==> config.mk <==
export PLATFORM = asap7
export DESIGN_NAME = usb_ctrl_req_engine
export DESIGN_NICKNAME = d
export VERILOG_FILES = /design/src/rtl/usb_ctrl_req_engine.sv
export SDC_FILE = /design/constraint.sdc
export NUM_CORES = 1
export LEC_CHECK = 0
export BUFFER_PORTS_ARGS = -buffer_cell BUFx2_ASAP7_75t_R
export CAP_MARGIN = 30
export CORE_AREA = 0.5 0.5 15.6 12.8
export CORNER = BC
export DETAILED_ROUTE_END_ITERATION = 16
export DIE_AREA = 0 0 16.1 13.3
export PLACE_DENSITY = 0.87
export REMOVE_ABC_BUFFERS = 1
export SYNTH_ARGS = -nofsm -noshare
export SYNTH_HDL_FRONTEND = slang
export SYNTH_SLANG_ARGS = --single-unit
export TNS_END_PERCENT = 10
==> constraint.sdc <==
# times in ps, capacitances in fF
create_clock -name clk -period 556 [get_ports clk]
set_input_delay 83.4 -clock clk [delete_from_list [all_inputs] [get_ports clk]]
set_output_delay 83.4 -clock clk [all_outputs]
set_load 1 [all_outputs]
==> src/rtl/usb_ctrl_req_engine.sv <==
// USB EP0 standard-request engine: collects the 8-byte SETUP packet, handles
// SET_ADDRESS / SET_CONFIGURATION / endpoint-halt features, forwards the rest.
module usb_ctrl_req_engine #(
  parameter int         NUM_EP     = 4,
  parameter bit         ADDR_DEFER = 1'b1,
  parameter logic [7:0] MAX_CFG    = 8'd1
) (
  input  logic              clk,
  input  logic              rst_n,
  input  logic              bus_reset,
  input  logic              setup_tok,
  input  logic [7:0]        rx_data,
  input  logic              rx_data_valid,
  input  logic              rx_crc_err,
  input  logic              status_in_ack,
  output logic [6:0]        dev_addr,
  output logic [7:0]        cfg_value,
  output logic              configured,
  output logic [NUM_EP-1:0] ep_halt,
  output logic              ep0_stall,
  output logic              status_req,
  output logic              req_valid,
  output logic [7:0]        req_type,
  output logic [7:0]        req_code,
  output logic [15:0]       req_wvalue,
  output logic [15:0]       req_windex,
  output logic [15:0]       req_wlength
);

  typedef enum logic [1:0] {IDLE, COLLECT, DECODE, WAIT_STATUS} state_t;

  state_t      state_r, state_nxt;
  logic [2:0]  count_r;
  logic [7:0]  setup_buf_r [8];
  logic [6:0]  stage_addr_r, stage_addr_nxt;
  logic        stage_valid_r, stage_valid_nxt;

  logic [6:0]        dev_addr_nxt;
  logic [7:0]        cfg_nxt;
  logic [NUM_EP-1:0] halt_nxt;
  logic              stall_nxt, status_req_nxt, req_valid_nxt, load_fields;

  logic [7:0]  b_type, b_code;
  logic [15:0] w_value, w_index, w_length;
  logic [3:0]  feat_ep;
  logic        is_set_addr, is_set_cfg, is_feat, set_feat;
  logic        set_addr_ok, set_cfg_ok, feat_ok, dec_forward, dec_stall;

  assign b_type   = setup_buf_r[0];
  assign b_code   = setup_buf_r[1];
  assign w_value  = {setup_buf_r[3], setup_buf_r[2]};
  assign w_index  = {setup_buf_r[5], setup_buf_r[4]};
  assign w_length = {setup_buf_r[7], setup_buf_r[6]};
  assign feat_ep  = w_index[3:0];

  assign is_set_addr = (b_type == 8'h00) && (b_code == 8'h05);
  assign is_set_cfg  = (b_type == 8'h00) && (b_code == 8'h09);
  assign set_feat    = (b_code == 8'h03);
  assign is_feat     = (b_type == 8'h02) && ((b_code == 8'h03) || (b_code == 8'h01));

  assign set_addr_ok = (w_value <= 16'd127) && (w_index == 16'd0) && (w_length == 16'd0);
  assign set_cfg_ok  = (dev_addr != 7'd0) && (w_value[7:0] <= MAX_CFG);
  // EP0 halt requests are acknowledged but have no effect
  assign feat_ok     = (w_value == 16'd0) &&
                       ((feat_ep == 4'd0) ||
                        (configured && ({1'b0, feat_ep} < 5'(NUM_EP))));

  assign dec_forward = !(is_set_addr || is_set_cfg || is_feat);
  assign dec_stall   = (is_set_addr && !set_addr_ok) || (is_set_cfg && !set_cfg_ok) ||
                       (is_feat && !feat_ok);

  // State register
  always_ff @(posedge clk or negedge rst_n) begin
    if (!rst_n) begin
      state_r <= IDLE;
    end else if (bus_reset) begin
      state_r <= IDLE;
    end else begin
      state_r <= state_nxt;
    end
  end

  // Next-state logic
  always_comb begin
    state_nxt = state_r;
    case (state_r)
      IDLE:        state_nxt = IDLE;
      COLLECT: begin
        if (rx_crc_err) begin
          state_nxt = IDLE;
        end else if (rx_data_valid && (count_r == 3'd7)) begin
          state_nxt = DECODE;
        end else begin
          state_nxt = COLLECT;
        end
      end
      DECODE:      state_nxt = (dec_forward || dec_stall) ? IDLE : WAIT_STATUS;
      WAIT_STATUS: state_nxt = status_in_ack ? IDLE : WAIT_STATUS;
      default:     state_nxt = IDLE;
    endcase
    if (setup_tok) begin
      state_nxt = COLLECT;
    end else begin
      state_nxt = state_nxt;
    end
  end

  // Output and control next values
  always_comb begin
    dev_addr_nxt    = dev_addr;
    cfg_nxt         = cfg_value;
    halt_nxt        = ep_halt;
    stall_nxt       = ep0_stall;
    stage_addr_nxt  = stage_addr_r;
    stage_valid_nxt = stage_valid_r;
    status_req_nxt  = 1'b0;
    req_valid_nxt   = 1'b0;
    load_fields     = 1'b0;
    if (setup_tok) begin
      stall_nxt       = 1'b0;
      stage_valid_nxt = 1'b0;
    end else begin
      case (state_r)
        DECODE: begin
          if (dec_forward) begin
            req_valid_nxt = 1'b1;
            load_fields   = 1'b1;
          end else if (dec_stall) begin
            stall_nxt = 1'b1;
          end else begin
            status_req_nxt = 1'b1;
            if (is_set_addr) begin
              if (ADDR_DEFER) begin
                stage_addr_nxt  = w_value[6:0];
                stage_valid_nxt = 1'b1;
              end else begin
                dev_addr_nxt = w_value[6:0];
              end
            end else if (is_set_cfg) begin
              cfg_nxt  = w_value[7:0];
              halt_nxt = '0;
            end else begin
              for (int i = 1; i < NUM_EP; i++) begin
                if (feat_ep == 4'(i)) halt_nxt[i] = set_feat;
              end
            end
          end
        end
        WAIT_STATUS: begin
          if (status_in_ack && stage_valid_r) begin
            dev_addr_nxt    = stage_addr_r;
            stage_valid_nxt = 1'b0;
          end else begin
            stage_valid_nxt = stage_valid_r;
          end
        end
        default: stall_nxt = ep0_stall;
      endcase
    end
    halt_nxt[0] = 1'b0;
  end

  // Registered outputs and staged address
  always_ff @(posedge clk or negedge rst_n) begin
    if (!rst_n) begin
      dev_addr <= 7'd0; cfg_value <= 8'd0; configured <= 1'b0; ep_halt <= '0;
      ep0_stall <= 1'b0; status_req <= 1'b0; req_valid <= 1'b0;
      req_type <= 8'd0; req_code <= 8'd0;
      req_wvalue <= 16'd0; req_windex <= 16'd0; req_wlength <= 16'd0;
      stage_addr_r <= 7'd0; stage_valid_r <= 1'b0;
    end else if (bus_reset) begin
      dev_addr <= 7'd0; cfg_value <= 8'd0; configured <= 1'b0; ep_halt <= '0;
      ep0_stall <= 1'b0; status_req <= 1'b0; req_valid <= 1'b0;
      req_type <= 8'd0; req_code <= 8'd0;
      req_wvalue <= 16'd0; req_windex <= 16'd0; req_wlength <= 16'd0;
      stage_addr_r <= 7'd0; stage_valid_r <= 1'b0;
    end else begin
      dev_addr      <= dev_addr_nxt;
      cfg_value     <= cfg_nxt;
      configured    <= (cfg_nxt != 8'd0);
      ep_halt       <= halt_nxt;
      ep0_stall     <= stall_nxt;
      status_req    <= status_req_nxt;
      req_valid     <= req_valid_nxt;
      stage_addr_r  <= stage_addr_nxt;
      stage_valid_r <= stage_valid_nxt;
      if (load_fields) begin
        req_type    <= b_type;
        req_code    <= b_code;
        req_wvalue  <= w_value;
        req_windex  <= w_index;
        req_wlength <= w_length;
      end
    end
  end

  // SETUP byte capture
  always_ff @(posedge clk or negedge rst_n) begin
    if (!rst_n) begin
      count_r <= 3'd0;
      for (int i = 0; i < 8; i++) setup_buf_r[i] <= 8'd0;
    end else if (bus_reset) begin
      count_r <= 3'd0;
      for (int i = 0; i < 8; i++) setup_buf_r[i] <= 8'd0;
    end else if (setup_tok) begin
      count_r <= 3'd0;
    end else if ((state_r == COLLECT) && rx_data_valid && !rx_crc_err) begin
      setup_buf_r[count_r] <= rx_data;
      count_r              <= count_r + 3'd1;
    end else begin
      count_r <= count_r;
    end
  end

endmodule

==> results of run 1 <==
logic make-up after synthesis:
| family | after synthesis | synth area share (%) |
|---|---|---|
| flops | 163 | 53.69 |
| compound gates | 170 | 17.48 |
| xor+xnor | 1 | 0.1393 |
| buf+inv | 167 | 8.348 |
| other cells | 2 | 0.07601 |
| simple gates | 253 | 20.27 |
metrics by stage:
step	std cells	setup WS, ps	hold slack [ps]
after floorplan	863	192.0	36.94
after global placement	1057	218.9	37.75
after detailed placement	1058	213.9	37.90
after CTS	1089	206.4	23.56
after global routing	1089	182.8	21.31
final	1089	190.6	23.50
synth_stat cells (6+ instances only):
master	count	area [µm²]
AND2x2	15	1.312
AND3x1	12	1.050
AND4x1	29	2.960
AND5x1	6	0.6998
AO21x1	8	0.6998
BUFx2	27	1.968
BUFx3	23	2.012
DFFASRHQNx1	163	61.79
INVx1	112	4.899
NAND2x1	134	11.72
NOR2x1	6	0.5249
OA211x2	133	15.51
OAI21x1	6	0.6998
OAI22x1	10	1.458
OR2x2	6	0.5249
OR3x1	32	2.799
critical path, stage by stage, from the launching register on:
cell and delay [ps]:
DFFASRHQNx1 50, AND4x1 29, AND5x1 56, OA31x2 48, NOR2x2 48, BUFx3 54
NAND2x1 14, OA211x2 21
where the power goes:
part | internal, mW | total, mW | switching, mW
registers | 0.240 | 0.241 | 0.00127
logic | 0.00648 | 0.0397 | 0.0332
clock network | 0.247 | 0.412 | 0.166
registers in the layout, summed over array words and instances (netlist names):
| register | flops |
|---|---|
| count_r | 3 |
| req_wlength | 16 |
| configured | 1 |
| cfg_value | 8 |
| req_valid | 1 |
| setup_buf_r | 44 |
| req_wvalue | 16 |
| b_type | 8 |
| stage_valid_r | 1 |
| req_code | 8 |
| ep_halt | 3 |
| state_r | 2 |
| status_req | 1 |
| req_windex | 16 |
| ep0_stall | 1 |
| dev_addr | 7 |
| b_code | 8 |
| req_type | 8 |
| stage_addr_r | 7 |
| feat_ep | 4 |
final cells by class:
class / instances / area (µm²)
fill: 876 / 48.89
tap: 90 / 2.624
multi-input combinational: 424 / 43.61
clock inverter: 5 / 0.4374
timing repair buffer: 105 / 8.092
clock buffer: 26 / 4.870
tie: 164 / 7.173
sequential: 163 / 61.79
inverter: 112 / 4.913
routing by layer:
layer  wire (µm)  vias up  global-route usage, %
M1             -     2876                      -
M2           715     4457                  31.61
M3          1079      789                  24.71
M4           325       93                  3.387
M5            60        2                  3.373
M6             3        0                      0
M7             0        -                      0
worst max path at each step:
stage	start	end	slack, ps	cells after the start
after floorplan	b_code[4]$_DFFE_PN0P_	req_code[1]$_DFFE_PN0P_	192	6
after global placement	b_code[6]$_DFFE_PN0P_	req_wvalue[4]$_DFFE_PN0P_	219	7
after detailed placement	b_code[5]$_DFFE_PN0P_	req_wvalue[15]$_DFFE_PN0P_	214	7
after CTS	b_code[5]$_DFFE_PN0P_	req_wvalue[15]$_DFFE_PN0P_	206	7
after global routing	b_code[6]$_DFFE_PN0P_	req_wlength[11]$_DFFE_PN0P_	183	7
final	b_code[5]$_DFFE_PN0P_	req_wvalue[4]$_DFFE_PN0P_	191	7
==> results_dict.tcl, run 1 <==
set metrics [dict create \
    status "complete, no violations" \
    routed_wirelength_mm 2.184 \
    grt_pass1_vias 7168 \
    rsz0062_at_grt "false" \
    port_buffers 100 \
    initial_utilization_pct 63.10 \
    htreeDepth 4 \
    crit_arrival_ps 415 \
    cts_hold_buf 0 \
    path_clk_slew_ps 12 \
    fin_crit_sh_pct 65.71 \
    syn_avg_cell_area_um2 0.1522 \
    grt_max_degree 82 \
    worst_slew_pin_slew_ps 191.5 \
    post-cts-setup-buffers 0 \
    grt_pass1_wl_mm 3.501 \
    final_layout_size_suffix_gt1_share_pct 30.23 \
    finalHoldViolCount 0 \
    n_antenna_cell 0 \
    final_cell_mix "DFFASRHQNx1 (163), TIEHIx1 (163), NAND2x1 (134)" \
    grt-ovfl-total 0 \
    num_rows 45 \
    die_w_um 16.10 \
    drcViolationCount 0 \
    leakage_nw 66.79 \
    ant_nets 0 \
    synth_seq_area_share_pct 53.69 \
    clockBufferDepth 2 \
    synth_cell_types 33 \
    power.total_mw 0.6931 \
    reg2reg_depth 7 \
    maxCapViolCount 0 \
    ys_ff_latch 163 \
    fin_tns_setup_ps 0 \
    numCtsBuffers 17 \
    dp_hpwl_mm 1.526 \
    io_pins 102 \
    dpl_cell_area_um2 128.2 \
    syn_area_um2 115.1 \
    place_congestion 0.5867 \
    fin_area_um2 133.5 \
    crit_required_ps 605 \
    cp-start-kind "flip-flop" \
    grtUsageTotal_pct 12.72 \
    dieArea_um2 214.1 \
    setup-violations-final 0 \
    cts_tree "done" \
    core_area_um2 182.4 \
    synthArstFlopShare_pct 100.0 \
    r2r_slack_ps 191 \
    via_per_inst 7.545 \
    path_class "flip-flop to flip-flop" \
    num-nets-final 1002 \
    worst_setup_path_end_kind "flip-flop" \
    drt_iter0_markers 288 \
    area_delta_synth_final_pct 16.00 \
    p_per_area_nw_per_um2 5192 \
    r2r-end "req_wvalue[4]$_DFFE_PN0P_" \
    drt-wirelength-per-cell_um 2.006 \
    drt_pass1_iterations 4 \
    dieHeight_um 13.30 \
    final_core_util_pct 73.20 \
    finalCriticalPeriod_ps 365.4 \
    drv_slew 0 \
    r2r-start "b_code[5]$_DFFE_PN0P_" \
    peakVddDrop_mv 2.215 \
    clkLatencyLatePin_ps 65 \
    clock-skew-final_ps 6.721 \
    vias 8217 \
    cts_root_buf "BUFx4" \
    hold_path.class "primary input to asynchronous set/reset pin" \
    synthCells 756 \
    yosys_warnings 1 \
    max_freq_mhz 2737 \
    ctsResizeCount 0 \
    worstPathMaxFanout 34 \
    relSlewSlack_pct 40.17 \
    cts.sinks 163 \
    synth_ff_type "DFFASRHQNx1" \
]
No activity file was read; power rests on OpenSTA's default activity.
==> run 2: changes to the inputs <==
--- a/config.mk
+++ b/config.mk
@@ -7,11 +7,11 @@
 export LEC_CHECK = 0
 export BUFFER_PORTS_ARGS = -buffer_cell BUFx2_ASAP7_75t_R
 export CAP_MARGIN = 30
-export CORE_AREA = 0.5 0.5 15.6 12.8
+export CORE_AREA = 0.5 0.5 16.3 13.3
 export CORNER = BC
 export DETAILED_ROUTE_END_ITERATION = 16
-export DIE_AREA = 0 0 16.1 13.3
-export PLACE_DENSITY = 0.87
+export DIE_AREA = 0 0 16.8 13.8
+export PLACE_DENSITY = 0.81
 export REMOVE_ABC_BUFFERS = 1
 export SYNTH_ARGS = -nofsm -noshare
 export SYNTH_HDL_FRONTEND = slang
==> constraint.sdc (replaced) <==
# times in ps, capacitances in fF
create_clock -name clk -period 340 [get_ports clk]
set_input_delay 51 -clock clk [delete_from_list [all_inputs] [get_ports clk]]
set_output_delay 51 -clock clk [all_outputs]
set_load 1 [all_outputs]
==> run 2 against run 1 <==
Effect of this change: combinational power rose by 68%; flip-flop and latch count unchanged; design area is 0.33% higher; critical endpoint unchanged; largest power group unchanged; highest routed layer is now M5.
==> results_dict.tcl, run 2 (same netlist as run 1, synthesis figures left out) <==
set metrics [dict create \
    largest_reg_flops 44 \
    final_layout_size_suffix_gt1_share_pct 30.44 \
    worstPathBufferInverterCount 1 \
    drt_pass1_iterations 4 \
    grt_max_degree 74 \
    grt_pass1_vias 7143 \
    maxCapViolCount 0 \
    finalCriticalPeriod_ps 316.2 \
    vias 8102 \
    worst_slew_pin_slew_ps 155.4 \
    grt-ovfl-total 0 \
    worstPathMaxFanout 57 \
    path_cells "AND4x1 > AND5x1 > OA31x2 > NOR2x2 > BUFx6f > NAND2x1 > OA211x2" \
    peakVddDrop_mv 4.471 \
    area_delta_synth_final_pct 16.38 \
    seq_power_share_pct 35.6 \
    cts.sinks 163 \
    power.switching_mw 0.3207 \
    fill_cells 1014 \
    path_clk_slew_ps 12 \
    ant_nets 0 \
    fin_crit_sh_pct 93.01 \
    fin_hold_ws_ps 11.30 \
    drcViolationCount 0 \
    pre_cts_ws_ps 58.03 \
    leakage_nw 67.21 \
    via_per_inst 7.392 \
    clockPowerShare_pct 58.3 \
    crit_arrival_ps 363 \
    num_rows 47 \
    place_congestion 0.5869 \
    dieArea_um2 231.8 \
    crit_required_ps 387 \
    largest_register "setup_buf_r" \
    stdcell_count 1096 \
    dp_hpwl_mm 1.608 \
    rsz0062_at_grt "false" \
    max_freq_mhz 3162 \
    drt-wirelength-per-cell_um 2.100 \
    clockBufferDepth 2 \
    path_delay_family "simple AND/OR/NAND/NOR gates" \
    worst_slack_ps 23.78 \
    status "complete, no violations" \
    cp-start-kind "flip-flop" \
    dpl.cell_count 1066 \
    path_class "flip-flop to flip-flop" \
    final_cell_mix "DFFASRHQNx1 (163), TIEHIx1 (163), NAND2x1 (134)" \
    worst_setup_path_end_kind "flip-flop" \
    routed_wirelength_mm 2.302 \
    clkLatencyLatePin_ps 62 \
    p_int_mw 0.7846 \
    hold_path.class "primary input to asynchronous set/reset pin" \
    p_sw_share_pct 29.01 \
    setup-violations-final 0 \
    critPathMaxStageDelay_ps 52 \
    die_w_um 16.80 \
    dieHeight_um 13.80 \
    drv_slew 0 \
    clock-skew-final_ps 4.189 \
    htreeDepth 4 \
    port_buffers 100 \
    grt_pass1_wl_mm 3.629 \
    drt_iter0_markers 332 \
    relSlewSlack_pct 51.44 \
    initial_utilization_pct 57.72 \
    p_per_area_nw_per_um2 8252 \
    n_antenna_cell 0 \
    finalHoldViolCount 0 \
    cts_root_buf "BUFx4" \
    comb_power_share_pct 6.0 \
    cts_tree "done" \
    grtUsageTotal_pct 12.15 \
    core_area_um2 199.4 \
    numCtsBuffers 17 \
    slowest_stage "DFFASRHQNx1" \
    io_pins 102 \
    num-nets-final 1007 \
]
[run 2: cell type report]
class / count / area, µm² / area share, %
Sequential cell: 163 / 61.79 / 46.13
Clock buffer: 26 / 4.739 / 3.538
Timing Repair Buffer: 110 / 8.748 / 6.531
Tie cell: 164 / 7.173 / 5.355
Multi-Input combinational cell: 424 / 43.61 / 32.56
Tap cell: 94 / 2.741 / 2.046
Clock inverter: 3 / 0.2333 / 0.1742
Inverter: 112 / 4.913 / 3.668
[run 2: repair_timing]
| action | 4_1_cts | 5_1_grt |
|---|---|---|
| hold endpoints to repair | 0 | 2 |
| hold buffers | 0 | 1 |
| setup buffers | 0 | 0 |
| resized for setup | 0 | 0 |
[run 2: through the flow]
step           utilization, %  power, mW  TNS [ps]  cell area (µm²)
6_report                67.17      1.105         0            133.9
2_1_floorplan               -     0.4366     -1545            117.5
3_3_place_gp            64.64     0.4683         0            128.9
4_1_cts                 67.13      1.104         0            133.9
3_5_place_dp            64.64     0.4686         0            128.9
5_1_grt                 67.17      1.132         0            133.9
[run 2: per-layer routing]
layer  GRT usage (%)  vias to the layer above  routed length, µm
M1                 -                     2884                  -
M2             31.41                     4499                833
M3             22.84                      642               1120
M4             3.548                       77                295
M5             2.523                        0                 52
M6                 0                        0                  0
M7                 0                        -                  0
[run 2: worst register-to-register path, delay by kind of cell (launching register included)]
| kind | cells | stage delay [ps] |
|---|---|---|
| AOI/OAI and AO/OA | 2 | 62 |
| DFF | 1 | 52 |
| buffers and inverters | 1 | 30 |
| and+or+nand+nor | 4 | 158 |
[run 2: power groups by stage]
| stage | logic (mW) | clock network [mW] | registers, mW |
|---|---|---|---|
| after global routing | 0.0713 | 0.667 | 0.394 |
| after detailed placement | 0.0652 | 0 | 0.403 |
| after floorplan | 0.0335 | 0 | 0.403 |
| final | 0.0668 | 0.645 | 0.394 |
| after global placement | 0.0649 | 0 | 0.403 |
| after CTS | 0.0653 | 0.645 | 0.394 |
[run 2: worst paths after layout]
path	slack, ps	startpoint	depth (start not counted)	endpoint
max	24	b_type[3]$_DFFE_PN0P_	7	req_wvalue[4]$_DFFE_PN0P_
min	11	rst_n	2	ep_halt[1]$_DFFE_PN0P_
max reg2reg	24	b_type[3]$_DFFE_PN0P_	7	req_wvalue[4]$_DFFE_PN0P_
min reg2reg	35	stage_addr_r[2]$_DFFE_PN0P_	1	dev_addr[2]$_DFFE_PN0P_
max in group asynchronous	228	rst_n	3	setup_buf_r[39]$_DFFE_PN0P_
min in group clk	17	status_in_ack	3	stage_valid_r$_DFFE_PN0P_
==> run 3: changes to the inputs <==
--- a/config.mk
+++ b/config.mk
@@ -7,10 +7,10 @@
 export LEC_CHECK = 0
 export BUFFER_PORTS_ARGS = -buffer_cell BUFx2_ASAP7_75t_R
 export CAP_MARGIN = 30
-export CORE_AREA = 0.5 0.5 16.3 13.3
+export CORE_AREA = 0.5 0.5 14.6 14.8
 export CORNER = BC
 export DETAILED_ROUTE_END_ITERATION = 16
-export DIE_AREA = 0 0 16.8 13.8
+export DIE_AREA = 0 0 15.1 15.3
 export PLACE_DENSITY = 0.81
 export REMOVE_ABC_BUFFERS = 1
 export SYNTH_ARGS = -nofsm -noshare
==> run 3 against run 2 <==
Effect of this change: via count down 0.68%; largest cell class unchanged; sequential share of layout area down 0.39 points; design area up 0.85%; critical endpoint is now req_windex[14]$_DFFE_PN0P_; global-route usage down 0.19 points; non-clock buffer count up 5; clock-buffer cell count down 1.
==> results_dict.tcl, run 3 (same netlist as run 1, synthesis figures left out) <==
set metrics [dict create \
    num-nets-final 1012 \
    io_pins 102 \
    htreeDepth 4 \
    largest_register "setup_buf_r" \
    path_class "flip-flop to flip-flop" \
    cts_root_buf "BUFx4" \
    largest_reg_flops 44 \
    rsz0062_at_grt "false" \
    n_antenna_cell 0 \
    post-cts-setup-buffers 0 \
    area_delta_synth_final_pct 17.37 \
    drcViolationCount 0 \
    cts.sinks 163 \
    peakVddDrop_mv 3.590 \
    port_buffers 100 \
    grt_pass1_vias 6917 \
    fill_cells 999 \
    clkLatencyLatePin_ps 64 \
    drt_iter0_markers 221 \
    status "complete, no violations" \
    initial_utilization_pct 58.39 \
    via_per_inst 7.230 \
    ctsResizeCount 0 \
    final_cell_mix "DFFASRHQNx1 (163), TIEHIx1 (163), NAND2x1 (134)" \
    routed_wirelength_mm 2.215 \
    crit_required_ps 388 \
    drt-wirelength-per-cell_um 1.990 \
    vias 8047 \
    max_freq_mhz 3392 \
    worst_slew_pin_slew_ps 115.8 \
    path_clk_slew_ps 12 \
    fin_area_um2 135.1 \
    place_congestion 0.5735 \
    num_rows 52 \
    p_per_area_nw_per_um2 8272 \
    crit_arrival_ps 342 \
    worstPathMaxFanout 45 \
    maxCapViolCount 0 \
    leakage_nw 68.07 \
    cp-start-kind "flip-flop" \
    core_area_um2 197.1 \
    fin_crit_sh_pct 86.71 \
    finalCriticalPeriod_ps 294.8 \
    die_w_um 15.10 \
    dieArea_um2 231.0 \
    hold_path.class "primary input to asynchronous set/reset pin" \
    numCtsBuffers 17 \
    cts_tree "done" \
    drv_slew 0 \
    relSlewSlack_pct 63.82 \
    grt_max_degree 63 \
    dpl_cell_area_um2 129.5 \
    setup-violations-final 0 \
    grt_pass1_wl_mm 3.492 \
    fin_tns_setup_ps 0 \
    final_layout_size_suffix_gt1_share_pct 30.92 \
    dp_hpwl_mm 1.563 \
    clock-skew-final_ps 4.773 \
    drt_pass1_iterations 4 \
    cts_hold_buf 0 \
    ant_nets 0 \
    finalHoldViolCount 0 \
    grtUsageTotal_pct 11.96 \
    dieHeight_um 15.30 \
    grt-ovfl-total 0 \
    clockBufferDepth 2 \
    worst_setup_path_end_kind "flip-flop" \
]
==> run 3: cell count changes in the layout (fill, tap and decap cells not counted) <==
cell	change
BUFx2	+3
BUFx12	+4
BUFx8	-7
BUFx16f	+1
BUFx6f	+1
INVx5	+1
BUFx3	+2
INVx4	+2
==> run 3: routing by layer <==
metal	routed length, µm	vias to the layer above	GRT usage, %
M4	276	86	2.826
M1	-	2896	-
M5	60	0	2.773
M2	742	4445	28.97
M6	0	0	0
M7	0	-	0
M3	1136	620	24.37
==> run 3: metrics by stage <==
step,power (mW),setup WS (ps),hold WS (ps),util [%],cells
after floorplan,0.4366,-24.03,34.10,-,863
after global placement,0.4691,64.02,38.21,65.70,1079
after detailed placement,0.4694,57.37,38.86,65.70,1079
after CTS,1.117,53.99,12.33,68.29,1110
after global routing,1.146,39.97,5.816,68.53,1113
final,1.117,45.19,7.336,68.53,1113
==> run 3: cell type report <==
class                           count  area (µm²)  share of cell area, %
Clock buffer                       25       4.593                  3.400
Clock inverter                      6      0.5103                 0.3778
Inverter                          112       4.913                  3.637
Multi-Input combinational cell    424       43.61                  32.28
Sequential cell                   163       61.79                  45.74
Tap cell                          104       3.033                  2.245
Tie cell                          164       7.173                  5.310
Timing Repair Buffer              115       9.462                  7.005
==> run 3: critical path, stage by stage, from the launching register on <==
cell	delay (ps)
DFFASRHQNx1	52
AND4x1	30
AND5x1	37
OA31x2	40
NOR2x2	30
BUFx24	32
NAND2x1	15
OA211x2	21
==> run 3: power by group <==
part,switching (mW),internal (mW),total [mW]
clock,0.273,0.382,0.655
combinational,0.0552,0.0137,0.0689
sequential,0.00195,0.392,0.394
total,0.330,0.787,1.12
==> run 3: worst paths after layout <==
| check | from | endpoint | slack (ps) | cells after the start |
|---|---|---|---|---|
| setup / recovery | b_type[0]$_DFFE_PN0P_ | req_windex[14]$_DFFE_PN0P_ | 45 | 7 |
| hold / removal | rst_n | dev_addr[3]$_DFFE_PN0P_ | 7 | 3 |
| setup reg to reg | b_type[0]$_DFFE_PN0P_ | req_windex[14]$_DFFE_PN0P_ | 45 | 7 |
| hold reg to reg | stage_addr_r[6]$_DFFE_PN0P_ | dev_addr[6]$_DFFE_PN0P_ | 39 | 1 |
| max in group asynchronous | rst_n | setup_buf_r[8]$_DFFE_PN0P_ | 253 | 4 |
| min in group clk | status_in_ack | stage_valid_r$_DFFE_PN0P_ | 14 | 3 |
